## src/rtl/mem_wr_seq.sv

```systemverilog
`default_nettype none
// mem_wr_seq: burst write sequencer that pulls a valid/ready byte stream and issues
// one registered memory write per accepted beat at consecutive wrapping addresses.
module mem_wr_seq #(
  parameter int DW    = 8,
  parameter int AW    = 4,
  parameter int LEN_W = 5
) (
  input  logic             clk,
  input  logic             rst,
  input  logic             start,
  input  logic [AW-1:0]    base_addr,
  input  logic [LEN_W-1:0] len,
  input  logic             s_valid,
  input  logic [DW-1:0]    s_data,
  output logic             s_ready,
  output logic             wr,
  output logic [AW-1:0]    waddr,
  output logic [DW-1:0]    wdata,
  output logic             busy,
  output logic             done,
  output logic             err
);

  typedef enum logic [1:0] {
    S_IDLE  = 2'd0,
    S_WRITE = 2'd1,
    S_DONE  = 2'd2
  } state_t;

  localparam logic [AW-1:0]    ADDR_ONE = {{(AW-1){1'b0}}, 1'b1};
  localparam logic [LEN_W-1:0] LEN_ONE  = {{(LEN_W-1){1'b0}}, 1'b1};
  localparam logic [LEN_W-1:0] LEN_ZERO = '0;

  state_t           state_q, state_d;
  logic [AW-1:0]    addr_q, addr_d;
  logic [LEN_W-1:0] rem_q, rem_d;
  logic             wr_q, wr_d;
  logic [AW-1:0]    waddr_q, waddr_d;
  logic [DW-1:0]    wdata_q, wdata_d;
  logic             err_q, err_d;
  logic             beat_acc;

  always_ff @(posedge clk) begin
    if (!rst) begin
      state_q <= S_IDLE;
      addr_q  <= '0;
      rem_q   <= '0;
      wr_q    <= 1'b0;
      waddr_q <= '0;
      wdata_q <= '0;
      err_q   <= 1'b0;
    end else begin
      state_q <= state_d;
      addr_q  <= addr_d;
      rem_q   <= rem_d;
      wr_q    <= wr_d;
      waddr_q <= waddr_d;
      wdata_q <= wdata_d;
      err_q   <= err_d;
    end
  end

  always_comb begin
    state_d  = state_q;
    addr_d   = addr_q;
    rem_d    = rem_q;
    wr_d     = 1'b0;
    waddr_d  = waddr_q;
    wdata_d  = wdata_q;
    beat_acc = s_valid && (state_q == S_WRITE);

    case (state_q)
      S_IDLE: begin
        if (start) begin
          if (len != LEN_ZERO) begin
            state_d = S_WRITE;
            addr_d  = base_addr;
            rem_d   = len;
          end else begin
            state_d = S_DONE;
          end
        end
      end
      S_WRITE: begin
        if (beat_acc) begin
          wr_d    = 1'b1;
          waddr_d = addr_q;
          wdata_d = s_data;
          addr_d  = addr_q + ADDR_ONE;
          rem_d   = rem_q - LEN_ONE;
          if (rem_q == LEN_ONE) state_d = S_DONE;
        end
      end
      S_DONE:  state_d = S_IDLE;
      default: state_d = S_IDLE;
    endcase

    // A reject landing on the last-beat edge would collide with done; done takes priority.
    err_d = start && (state_q != S_IDLE) && (state_d != S_DONE);
  end

  assign s_ready = (state_q == S_WRITE);
  assign busy    = (state_q == S_WRITE);
  assign done    = (state_q == S_DONE);
  assign wr      = wr_q;
  assign waddr   = waddr_q;
  assign wdata   = wdata_q;
  assign err     = err_q;

endmodule
`default_nettype wire

```

## config.mk

```make
export PLATFORM = ihp-sg13g2
export DESIGN_NAME = mem_wr_seq
export DESIGN_NICKNAME = d
export VERILOG_FILES = /design/src/rtl/mem_wr_seq.sv
export SDC_FILE = /design/constraint.sdc
export NUM_CORES = 1
export LEC_CHECK = 0
export ABC_AREA = 1
export BUFFER_PORTS_ARGS = -buffer_cell sg13g2_buf_2
export CORE_UTILIZATION = 40
export DETAILED_ROUTE_END_ITERATION = 6
export PLACE_DENSITY_LB_ADDON = 0.08
export SYNTH_ARGS = -nofsm -noshare
export SYNTH_HDL_FRONTEND = slang
export SYNTH_SLANG_ARGS = --single-unit
```

## constraint.sdc

```tcl
create_clock -name clk -period 1 [get_ports clk]
set_clock_uncertainty 0.05 [all_clocks]
set_input_delay 0.2 -clock clk [delete_from_list [all_inputs] [get_ports clk]]
set_output_delay 0.2 -clock clk [all_outputs]
set_load 0.05 [all_outputs]
```

== After elaboration in Yosys (flattened, before gate mapping) ==
Cells that the tools add are included.

* $add $sub $neg: 2
* Eq/ne operators: 7
* Muxes and demuxes: 14
* Reductions and logical operators: 10

{| class="wikitable"
|+ Operators by type and width
! cell !! count
|-
| 2-to-1 mux 5 bit || 3
|-
| 2-to-1 mux 4 bit || 3
|-
| one-hot mux 5 bit (2 select lines) || 1
|-
| 2-to-1 mux 2 bit || 4
|-
| one-hot mux 4 bit (2 select lines) || 1
|-
| != test 2 bit, second input constant || 3
|-
| equality test 5 x 1 -> 1 bit, second input constant || 1
|-
| nonzero test 5 bit || 1
|-
| subtractor 5 x 1 -> 5 bit, second input constant || 1
|-
| adder 4 x 1 -> 4 bit, second input constant || 1
|-
| one-hot mux 2 bit (2 select lines) || 1
|-
| AND reduction 2 bit || 2
|-
| AND reduction 4 bit || 1
|-
| nonzero test 2 bit || 2
|-
| logical AND 1 bit || 3
|-
| equality test 2 x 1 -> 1 bit, second input constant || 1
|-
| equality test 2 bit, second input constant || 1
|-
| zero test 2 bit || 1
|-
| != test 2 x 1 -> 1 bit, second input constant || 1
|-
| 2-to-1 mux 1 bit || 1
|}

* Flip-flop bits (word level): 25
* Input port bits: 21
* Output and inout bits: 17
* Word-level logic and storage cells: 40

== Longest topological paths before layout ==
Gate-level depths: netlist of run 1.

* Depth after elaboration: 6
* Mapped depth: 9

== Worst setup path before layout of run 1 ==
No wires, ideal clock.

* Kind: flip-flop to output port
* From: register state_q[0]
* To: output port s_ready
* Arrival time: 714 ps
* Data required time: 750 ps
* Slack: 36 ps
* Cell stages (with the launch flop): 5
* Cell sequence: dfrbpq_1 > inv_1 > nor2_2 > buf_2 > buf_1

* Word-level cells in the longest chain between the ends: 1

{| class="wikitable"
|+ Ends and longest elaborated chain
! element !! RTL line !! source
|-
| start, declared || 35 || <nowiki>state_t state_q, state_d;</nowiki>
|-
| start signal, assigned || 54 || <nowiki>state_q <= state_d;</nowiki>
|-
| equality test 2 x 1 -> 1 bit || n/a ||
|-
| end, declared || 16 || <nowiki>output logic s_ready,</nowiki>
|}

No other way between the ends.

== Worst setup path in the final report of run 1 ==
* From: register state_q[0]
* To: output port s_ready

* Word-level cells in the longest chain between the ends: 1

{| class="wikitable"
|+ Ends and longest elaborated chain
! element !! RTL line !! source
|-
| equality test 2 x 1 -> 1 bit || 103 || <nowiki>assign s_ready = (state_q == S_WRITE);</nowiki>
|}

No other way between the ends.

==> summary.md, run 1 <==
Hold path
- **startpoint of the lowest-slack hold path** s_valid
- **HP Class** in2reg
- **hold path depth** 2
- **Worst Hold Endpoint** waddr[0]

Route
- **mean routed wirelength per cell** 18.7 um
- **Metal4 WL post-DR** 76 um
- **final routed wirelength across all metal layers** 4.62 mm
- **total via count after detailed routing** 1179
- **number of DRC markers in iteration 0** 49
- **post-detailed-route DRC marker count** 0
- **post-route Metal2 wirelength** 2.65 mm
- **remaining number of nets flagged by the antenna check after routing** 0
- **via/cell ratio** 4.77
- **WL Metal3** 1.90 mm
- **first-pass detailed-route iteration total** 4

Floorplanning
- **number of tap cells inserted** 0
- **number of ports placed on the die boundary** 38
- **placeable core area** 5480 um^2
- **area of the die** 12500 um^2
- **standard-cell row count** 19
- **Die Y-Extent** 112 um
- **die extent in x** 112 um
- **initial standard-cell utilization of the core** 43.2%

Setup path
- **endpoint type of the worst setup path** primary output
- **capture point of the worst reg-to-reg path** rem_q[3]
- **Max FO, Critical Path** 7
- **arrival time worst endpoint** 0.74 ns
- **reg2reg start** state_q[0]
- **required arrival time at the worst endpoint** 0.75 ns
- **R2R depth** 8
- **Worst R2R Setup Slack** 0.02 ns
- **Critical Setup Path Class** reg2out
- **kind of start point of the critical path** register

Placed design
- **Placement Cell Area** 2960 um^2
- **number of buffers added on ports** 37
- **Final GP Congestion** 0.471
- **Detailed Place HPWL** 3.62 mm

Layout
- **area growth from synthesis to final layout** 36.2%
- **Final #Nets** 267
- **fillers** 322
- **fraction of layout cells with a size suffix above 1** 27.9%
- **area of combinational cells with multiple inputs** 982 um^2
- **Ant. Diodes** 0
- **area taken by flip-flops and latches** 1230 um^2
- **post-layout instance area** 3230 um^2

STA
- **Final setup viols** 0
- **setup repair after global routing missed its margin** true
- **max-slew violations** 0
- **tightest hold margin** 0.0982 ns
- **worst max-slew margin expressed relative to the limit** 92.4%
- **minimum period implied by the final worst setup slack** 0.987 ns
- **maximum achievable frequency** 1010 MHz
- **share of the clock period used by the worst path after layout** 98.7%
- **max-fanout violation count** 0
- **slew at the pin closest to its max-slew limit** 0.191 ns
- **final hold vios** 0

GRT
- **antenna violations before repair** 0
- **largest net degree at the start of global routing** 9
- **vias in the first global route** 1166
- **GRT overflow** 0
- **global-route wire length before repair** 7.08 mm
- **all-layer global routing usage** 5.22%

Clock tree
- **maximum level of the CTS H-tree** 2
- **clock transition at the register clock pins on the worst setup and hold paths after CTS** 0.04 ns
- **count of clock tree sinks** 25
- **buffer depth of the longest clock path** 2
- **TritonCTS clock tree** built
- **clock root buffer** buf_4
- **cts bufs inserted** 5
- **insertion delay of the later-clocked pin in the worst-skew pair** 0.20 ns

Run status
- **status** finished clean

Yosys
- **Syn Inst Count** 165
- **post-synthesis instance area** 2370 um^2
- **total of flip-flops plus latches after synthesis** 25
- **Synth warnings** 1
- **average cell area after synthesis** 14.4 um^2
- **number of different library cells in the post-synthesis netlist** 19
- **Seq/Total Area, Yosys** 51.7%

Pwr
- **standby leakage power** 155 nW
- **cell area power density** 726 nW/um^2
- **overall power of the completed layout** 2.34 mW
- **combinational power share** 18.8%
- **internal power summed over all cells** 1.83 mW
- **maximum vdd drop** 7.98 mV
- **sequential cell fraction of total power** 63.3%
- **fraction of power spent switching nets** 21.9%
- **Clk network pwr share** 17.9%
- **net switching power** 0.513 mW

Job
- **Max-Cap Viols** 0

-- routing by layer --
metal | share of wire, % | up-vias | track usage [%]
Metal4 | 1.6 | 0 | 0
Metal1 | - | 678 | -
Metal2 | 57 | 487 | 13.5
Metal5 | 0 | - | 0
Metal3 | 41 | 14 | 8.03
-- Yosys cell counts --
| cell | number | area (um^2) |
|---|---|---|
| nand2b_1 | 4 | 36.3 |
| nor2b_2 | 1 | 12.7 |
| tiehi | 1 | 7.26 |
| a21oi_1 | 21 | 191 |
| inv_1 | 20 | 109 |
| inv_4 | 1 | 10.9 |
| nand2_2 | 3 | 32.7 |
| nor2_1 | 17 | 123 |
| nand3_1 | 9 | 81.6 |
| nand2_1 | 30 | 218 |
| buf_1 | 4 | 29.0 |
| nor2b_1 | 3 | 27.2 |
| dfrbpq_1 | 25 | 1220 |
| xnor2_1 | 4 | 58.1 |
| nor2_2 | 1 | 10.9 |
| a21oi_2 | 1 | 14.5 |
| o21ai_1 | 16 | 145 |
| nor3_1 | 1 | 9.07 |
| buf_2 | 3 | 27.2 |
-- final cells by class --
cell class                 count  area share [%]
inverter                      21            3.82
tie                           25            5.62
multi-input combinational    111            30.4
sequential                    25            38.0
clock buffer                   5            2.25
timing repair buffer          57            19.3
clock inverter                 3           0.506
-- placed cells by master, fill, tap and decap left out, types with 2 or more instances in the layout --
| master | synthesis | layout |
|---|---|---|
| a21oi_1 | 21 | 21 |
| buf_1 | 4 | 9 |
| buf_2 | 3 | 41 |
| buf_4 | 0 | 5 |
| buf_8 | 0 | 6 |
| dfrbpq_1 | 25 | 24 |
| inv_1 | 20 | 21 |
| inv_2 | 0 | 2 |
| nand2_1 | 30 | 25 |
| nand2_2 | 3 | 8 |
| nand2b_1 | 4 | 4 |
| nand3_1 | 9 | 9 |
| nor2_1 | 17 | 16 |
| nor2_2 | 1 | 2 |
| nor2b_1 | 3 | 3 |
| o21ai_1 | 16 | 16 |
| tiehi | 1 | 25 |
| xnor2_1 | 4 | 4 |
-- flip-flops by register name, indices dropped and copies added (netlist names) --
| signal | cells |
|---|---|
| err | 1 |
| addr_q | 4 |
| rem_q | 5 |
| wdata | 8 |
| wr | 1 |
| state_q | 2 |
| waddr | 4 |
-- kinds of logic (layout without fill, tap and decap cells) --
family / after synthesis / count (layout) / synth area share [%]
AOI/OAI and AO/OA: 38 / 38 / 14.8
xor gates and xnor gates: 4 / 4 / 2.45
and+or+nand+nor: 69 / 69 / 23.3
DFF: 25 / 25 / 51.7
buffers and inverters: 28 / 86 / 7.43
other: 1 / 25 / 0.307
-- critical path: stages (launching register included) --
cell      delay, ns
dfrbpq_2       0.19
inv_2          0.03
nor2_2         0.11
buf_8          0.12
buf_8          0.09
-- power groups by stage --
stage	Sequential, mW	Combinational [mW]	Clock, mW
final	1.48	0.439	0.419
after global routing	1.49	0.481	0.472
after CTS	1.48	0.398	0.435
after detailed placement	1.50	0.385	0
after global placement	1.50	0.381	0
after floorplan	1.55	0.202	0
-- stage by stage --
| stage | setup slack (ns) | setup TNS [ns] | std cells | utilization, % |
|---|---|---|---|---|
| floorplan | 0.0360 | 0 | 189 | - |
| global placement | -0.00200 | -0.00495 | 232 | 54.1 |
| detailed placement | -0.0304 | -0.132 | 232 | 54.1 |
| CTS | -0.0229 | -0.0500 | 241 | 56.3 |
| global route | -0.0510 | -0.402 | 247 | 58.9 |
| finish | 0.0130 | 0 | 247 | 58.9 |
-- what timing repair did --
item                                    CTS  global route
hold buffers                              0             0
pin swaps                                 0            10
endpoints found under the setup margin    2            18
setup buffers                             1             6
hold endpoints to repair                  0             0
resized for setup                         4            19
-- worst max path at each step --
| stage | start | to | slack, ns | cells past startpoint |
|---|---|---|---|---|
| after floorplan | state_q[0] | s_ready | 0.04 | 4 |
| after global routing | state_q[0] | addr_q[0] | -0.05 | 7 |
| after CTS | state_q[0] | s_ready | -0.02 | 4 |
| after detailed placement | len[1] | addr_q[3] | -0.03 | 8 |
| after global placement | len[1] | addr_q[3] | -0.002 | 8 |
| final | state_q[0] | s_ready | 0.01 | 4 |
Power figures use the tool's default switching activity.
==> inputs of run 2 (changes only) <==
RECOVER_POWER = 50   (was default)
==> run 2 against run 1 <==
Compared with the run above: register-to-register slack about the same; sequential share of layout area increased by 0.26 points; largest power group unchanged; global-route usage unchanged; worst setup slack about the same; via count about the same; hold slack about the same; highest routed layer unchanged; final cell count unchanged; sequential power about the same; utilization decreased by 0.40 points; sequential cell count unchanged; combinational power decreased by 2%.
==> summary.md, run 2 (synthesized netlist as in run 1, its figures left out) <==
Pwr
- **standby leakage power** 155 nW, -0.15%
- **cell area power density** 728 nW/um^2, +0.36%
- **maximum vdd drop** 10.3 mV, +29%
- **overall power of the completed layout** 2.33 mW, -0.32%

Route
- **post-detailed-route DRC marker count** 0, unchanged
- **mean routed wirelength per cell** 18.6 um, -0.41%
- **first-pass detailed-route iteration total** 4, unchanged
- **total via count after detailed routing** 1180, +0.085%
- **remaining number of nets flagged by the antenna check after routing** 0, unchanged
- **number of DRC markers in iteration 0** 40, -18%
- **final routed wirelength across all metal layers** 4.60 mm, -0.41%
- **via/cell ratio** 4.78, about the same

Layout
- **highest-count cells in the layout ignoring fill and taps** buf_2, nand2_1, tiehi
- **Non-Filler Instances** 247, unchanged
- **flip-flop count of the largest register after layout** 8, unchanged
- **commonest non-fill, non-tap cell in the layout** buf_2
- **Ant. Diodes** 0, unchanged
- **Final #Nets** 267, unchanged
- **fraction of layout cells with a size suffix above 1** 23.1%, -4.9 points
- **area growth from synthesis to final layout** 35.3%

Hold path
- **startpoint of the lowest-slack hold path** s_valid
- **HP Class** in2reg

STA
- **final hold vios** 0, unchanged
- **maximum achievable frequency** 1010 MHz, about the same
- **max-slew violations** 0, unchanged
- **worst max-slew margin expressed relative to the limit** 90.9%, -1.5 points
- **tightest hold margin** 0.0980 ns, -0.000115 ns
- **post-layout worst setup margin** 0.0130 ns, +0.0000747 ns
- **max-fanout violation count** 0, unchanged
- **minimum period implied by the final worst setup slack** 0.987 ns, -0.0000747 ns
- **slew at the pin closest to its max-slew limit** 0.229 ns, +0.0382 ns
- **setup repair after global routing missed its margin** true
- **setup total negative slack** 0 ns, unchanged
- **Final setup viols** 0, unchanged
- **share of the clock period used by the worst path after layout** 98.7%, about the same

Setup path
- **kind of start point of the critical path** register
- **endpoint type of the worst setup path** primary output
- **required arrival time at the worst endpoint** 0.75 ns, about the same
- **Worst R2R Setup Slack** 0.02 ns, about the same
- **first element of the critical path** state_q[0]
- **reg2reg start** state_q[0]
- **arrival time worst endpoint** 0.74 ns, about the same
- **Max FO, Critical Path** 7, unchanged
- **Critical Setup Path Class** reg2out

Floorplanning
- **standard-cell row count** 19, unchanged
- **area of the die** 12500 um^2, unchanged
- **die extent in x** 112 um, unchanged
- **Die Y-Extent** 112 um, unchanged
- **number of ports placed on the die boundary** 38, unchanged
- **initial standard-cell utilization of the core** 43.2%, unchanged
- **number of tap cells inserted** 0, unchanged
- **placeable core area** 5480 um^2, unchanged

GRT
- **GRT overflow** 0, unchanged
- **global-route track usage on Metal3** 8.03%, unchanged
- **all-layer global routing usage** 5.22%, unchanged
- **vias in the first global route** 1166, unchanged
- **Metal2 Resource Use GR** 13.5%, unchanged
- **global route hottest layer** Metal2
- **largest net degree at the start of global routing** 9, unchanged
- **Metal4 layer usage reported by global route** 0%, unchanged
- **antenna violations before repair** 0, unchanged
- **global-route wire length before repair** 7.08 mm, unchanged

Placed design
- **Cell Count Post-Placement** 232, unchanged
- **pre-CTS setup slack** -0.0304 ns, unchanged
- **Detailed Place HPWL** 3.62 mm, unchanged
- **number of buffers added on ports** 37, unchanged
- **Final GP Congestion** 0.471, unchanged

Clock tree
- **buffer depth of the longest clock path** 2, unchanged
- **maximum level of the CTS H-tree** 2, unchanged
- **cts bufs inserted** 5, unchanged
- **count of clock tree sinks** 25, unchanged
- **TritonCTS clock tree** built
- **insertion delay of the later-clocked pin in the worst-skew pair** 0.20 ns, about the same
- **clock transition at the register clock pins on the worst setup and hold paths after CTS** 0.05 ns, about the same
- **clock root buffer** buf_4

Run status
- **status** finished clean

Job
- **Max-Cap Viols** 0, unchanged

## run 2: changes by cell type in the layout (fill, tap and decap cells not counted)
cell,change
buf_1,+12
buf_2,-12
## run 2: metal layers
| layer | vias to the layer above | part of all wire, % | wire (um) |
|---|---|---|---|
| Metal3 | 15 | 41 | 1910 |
| Metal2 | 487 | 57 | 2620 |
| Metal4 | 0 | 1.7 | 76 |
| Metal1 | 678 | - | - |
| Metal5 | - | 0 | 0 |
## run 2: final cells by class
| cell class | count | area, um^2 |
|---|---|---|
| clock buffers | 5 | 72.6 |
| clock inverters | 3 | 16.3 |
| fillers | 328 | 2280 |
| inverters | 21 | 123 |
| multi-input cells | 111 | 982 |
| flip-flops and latches | 25 | 1230 |
| tie cells | 25 | 181 |
| repair buffers | 57 | 602 |
## run 2: metrics by stage
step / utilization [%] / instance area, um^2
after floorplan: - / 2540
after global placement: 54.1 / 2960
after detailed placement: 54.1 / 2960
after CTS: 56.3 / 3080
after global routing: 58.5 / 3200
final: 58.5 / 3200
## run 2: critical path, stage by stage (launching register included)
cell and delay, ns:
dfrbpq_2 0.19, inv_2 0.03, nor2_2 0.11, buf_8 0.12, buf_8 0.09
## run 2: final timing paths
path,depth (start not counted),endpoint
max,4,s_ready
min,2,waddr[0]
max reg2reg,8,rem_q[3]
min reg2reg,2,wdata[6]
## run 2: timing repair
action                                  CTS  global route
pin swaps                                 0            10
cloned                                    0             0
setup buffers                             1             6
gates resized for setup                   4            19
hold buffers                              0             0
endpoints found under the setup margin    2            18
## run 2: report_power, final
group | switching [mW] | internal, mW
combinational | 0.253 | 0.180
sequential | 0.0342 | 1.45
clock | 0.225 | 0.194
==> inputs of run 3 (changes only) <==
CELL_PAD_IN_SITES_DETAIL_PLACEMENT = 1   (was default)
CELL_PAD_IN_SITES_GLOBAL_PLACEMENT = 1   (was default)
==> run 3 against run 2 <==
Compared with the run above: the run now ends with negative setup slack unresolved; worst setup slack lost 0.018 ns; utilization grew 2.0 points; final cell count grew 0.40%; wire length grew 11%; global-route usage grew 0.56 points; critical path type is now reg2reg; hold slack gained 0.027 ns; sequential cell count is the same; critical endpoint is now wdata[5].
==> summary.md, run 3 (synthesized netlist as in run 1, its figures left out) <==
GRT
- **antenna violations before repair** 0, unchanged
- **largest net degree at the start of global routing** 9, unchanged
- **GRT overflow** 0, unchanged
- **global-route wire length before repair** 8.00 mm, +13%
- **all-layer global routing usage** 5.78%, +0.56 points
- **vias in the first global route** 1307, +12%

Route
- **mean routed wirelength per cell** 20.7 um, +11%
- **via/cell ratio** 4.80, +0.53%
- **WL Metal3** 2.02 mm, +6.2%
- **remaining number of nets flagged by the antenna check after routing** 0, unchanged
- **top layer reached by signal wires** Metal4
- **final routed wirelength across all metal layers** 5.12 mm, +11%
- **first-pass detailed-route iteration total** 4, unchanged
- **post-route Metal2 wirelength** 3.05 mm, +16%
- **Metal4 WL post-DR** 44 um, -42%
- **number of DRC markers in iteration 0** 57, +43%
- **total via count after detailed routing** 1191, +0.93%
- **post-detailed-route DRC marker count** 0, unchanged

STA
- **final hold vios** 0, unchanged
- **share of the clock period used by the worst path after layout** 100%, +1.8 points
- **max-fanout violation count** 0, unchanged
- **worst max-slew margin expressed relative to the limit** 91.2%, +0.31 points
- **maximum achievable frequency** 996 MHz, -1.7%
- **max-slew violations** 0, unchanged
- **setup repair after global routing missed its margin** true
- **Final setup viols** 1, +1
- **slew at the pin closest to its max-slew limit** 0.222 ns, -0.00772 ns
- **post-layout worst setup margin** -0.00451 ns, -0.0175 ns
- **minimum period implied by the final worst setup slack** 1.00 ns, +0.0175 ns
- **tightest hold margin** 0.125 ns, +0.0273 ns

Setup path
- **required arrival time at the worst endpoint** 1.02 ns, +0.27 ns
- **Worst R2R Setup Slack** -0.005 ns, -0.02 ns
- **arrival time worst endpoint** 1.03 ns, +0.29 ns
- **worst setup path endpoint** wdata[5]
- **capture point of the worst reg-to-reg path** wdata[5]
- **reg2reg start** state_q[0]
- **Max FO, Critical Path** 5, -2
- **endpoint type of the worst setup path** register
- **R2R depth** 7, -1
- **first element of the critical path** state_q[0]
- **Critical Setup Path Class** reg2reg
- **kind of start point of the critical path** register

Pwr
- **maximum vdd drop** 4.25 mV, -59%
- **standby leakage power** 126 nW, -18%
- **cell area power density** 714 nW/um^2, -2.0%

Clock tree
- **count of clock tree sinks** 25, unchanged
- **maximum level of the CTS H-tree** 2, unchanged
- **TritonCTS clock tree** built
- **buffer depth of the longest clock path** 2, unchanged
- **count of hold buffers inserted by post-cts repair** 0, unchanged
- **clock transition at the register clock pins on the worst setup and hold paths after CTS** 0.05 ns, about the same
- **insertion delay of the later-clocked pin in the worst-skew pair** 0.19 ns, about the same
- **clock root buffer** buf_4
- **cts bufs inserted** 5, unchanged

Layout
- **post-layout instance area** 3310 um^2, +3.5%
- **Final #Nets** 268, +0.37%
- **commonest non-fill, non-tap cell in the layout** buf_2
- **area growth from synthesis to final layout** 40.0%
- **highest-count cells in the layout ignoring fill and taps** buf_2, tiehi, dfrbpq_1
- **Final Util** 60.5%, +2.0 points
- **flip-flop count of the largest register after layout** 8, unchanged
- **Ant. Diodes** 0, unchanged
- **fraction of layout cells with a size suffix above 1** 27.4%, +4.3 points
- **fillers** 400, +22%

Floorplanning
- **Die Y-Extent** 112 um, unchanged
- **number of ports placed on the die boundary** 38, unchanged
- **initial standard-cell utilization of the core** 43.2%, unchanged
- **number of tap cells inserted** 0, unchanged
- **placeable core area** 5480 um^2, unchanged
- **die extent in x** 112 um, unchanged
- **standard-cell row count** 19, unchanged
- **area of the die** 12500 um^2, unchanged

Job
- **Max-Cap Viols** 0, unchanged

Placed design
- **number of buffers added on ports** 37, unchanged
- **Final GP Congestion** 0.468, -0.70%
- **Detailed Place HPWL** 4.01 mm, +11%
- **Placement Cell Area** 2960 um^2, unchanged

Hold path
- **hold path depth** 2, unchanged
- **HP Class** in2reg

Run status
- **status** finished, violations left
- **failing checks** negative setup slack

[run 3: timing repair]
item | CTS | global route
setup buffers | 4 | 3
resized for setup | 8 | 25
pin swaps | 2 | 10
endpoints found under the setup margin | 2 | 26
[run 3: area by class of cell]
type | count | area (um^2) | area share, %
clock inverters | 3 | 16.3 | 0.493
clock buffers | 5 | 72.6 | 2.19
repair buffers | 58 | 689 | 20.8
inverters | 21 | 122 | 3.67
tie cells | 25 | 181 | 5.47
multi-input cells | 111 | 1010 | 30.4
flip-flops and latches | 25 | 1230 | 37.0
[run 3: worst min path at each step]
stage | startpoint | to | slack, ns
floorplan | s_valid | waddr[0] | 0.22
global placement | wdata[7] | wdata[7] | 0.22
CTS | start | err | 0.11
finish | s_valid | waddr[0] | 0.13
global route | s_valid | waddr[0] | 0.12
detailed placement | wdata[7] | wdata[7] | 0.23
[run 3: power by group]
part | internal, mW | switching (mW)
logic | 0.202 | 0.266
registers | 1.45 | 0.0349
clock network | 0.194 | 0.221
[run 3: critical path, cell delays in order, from the launching register on]
cell	delay, ns
dfrbpq_2	0.19
inv_2	0.03
nor2_2	0.11
nand2_2	0.14
buf_8	0.12
buf_1	0.08
o21ai_1	0.10
a21oi_1	0.05
[run 3: metal layers]
metal	global-route usage, %	up-vias
Metal5	0	-
Metal2	15.2	499
Metal4	0	0
Metal1	-	682
Metal3	8.70	10
[run 3: through the flow]
step           setup TNS [ns]  cells  setup WS (ns)  total power, mW
2_1_floorplan               0    189         0.0360             1.75
3_3_place_gp         -0.00169    233       -0.00169             1.87
3_5_place_dp          -0.0545    233        -0.0226             1.89
4_1_cts                     0    245        0.00664             2.33
5_1_grt                -0.813    248        -0.0601             2.47
6_report             -0.00451    248       -0.00451             2.37
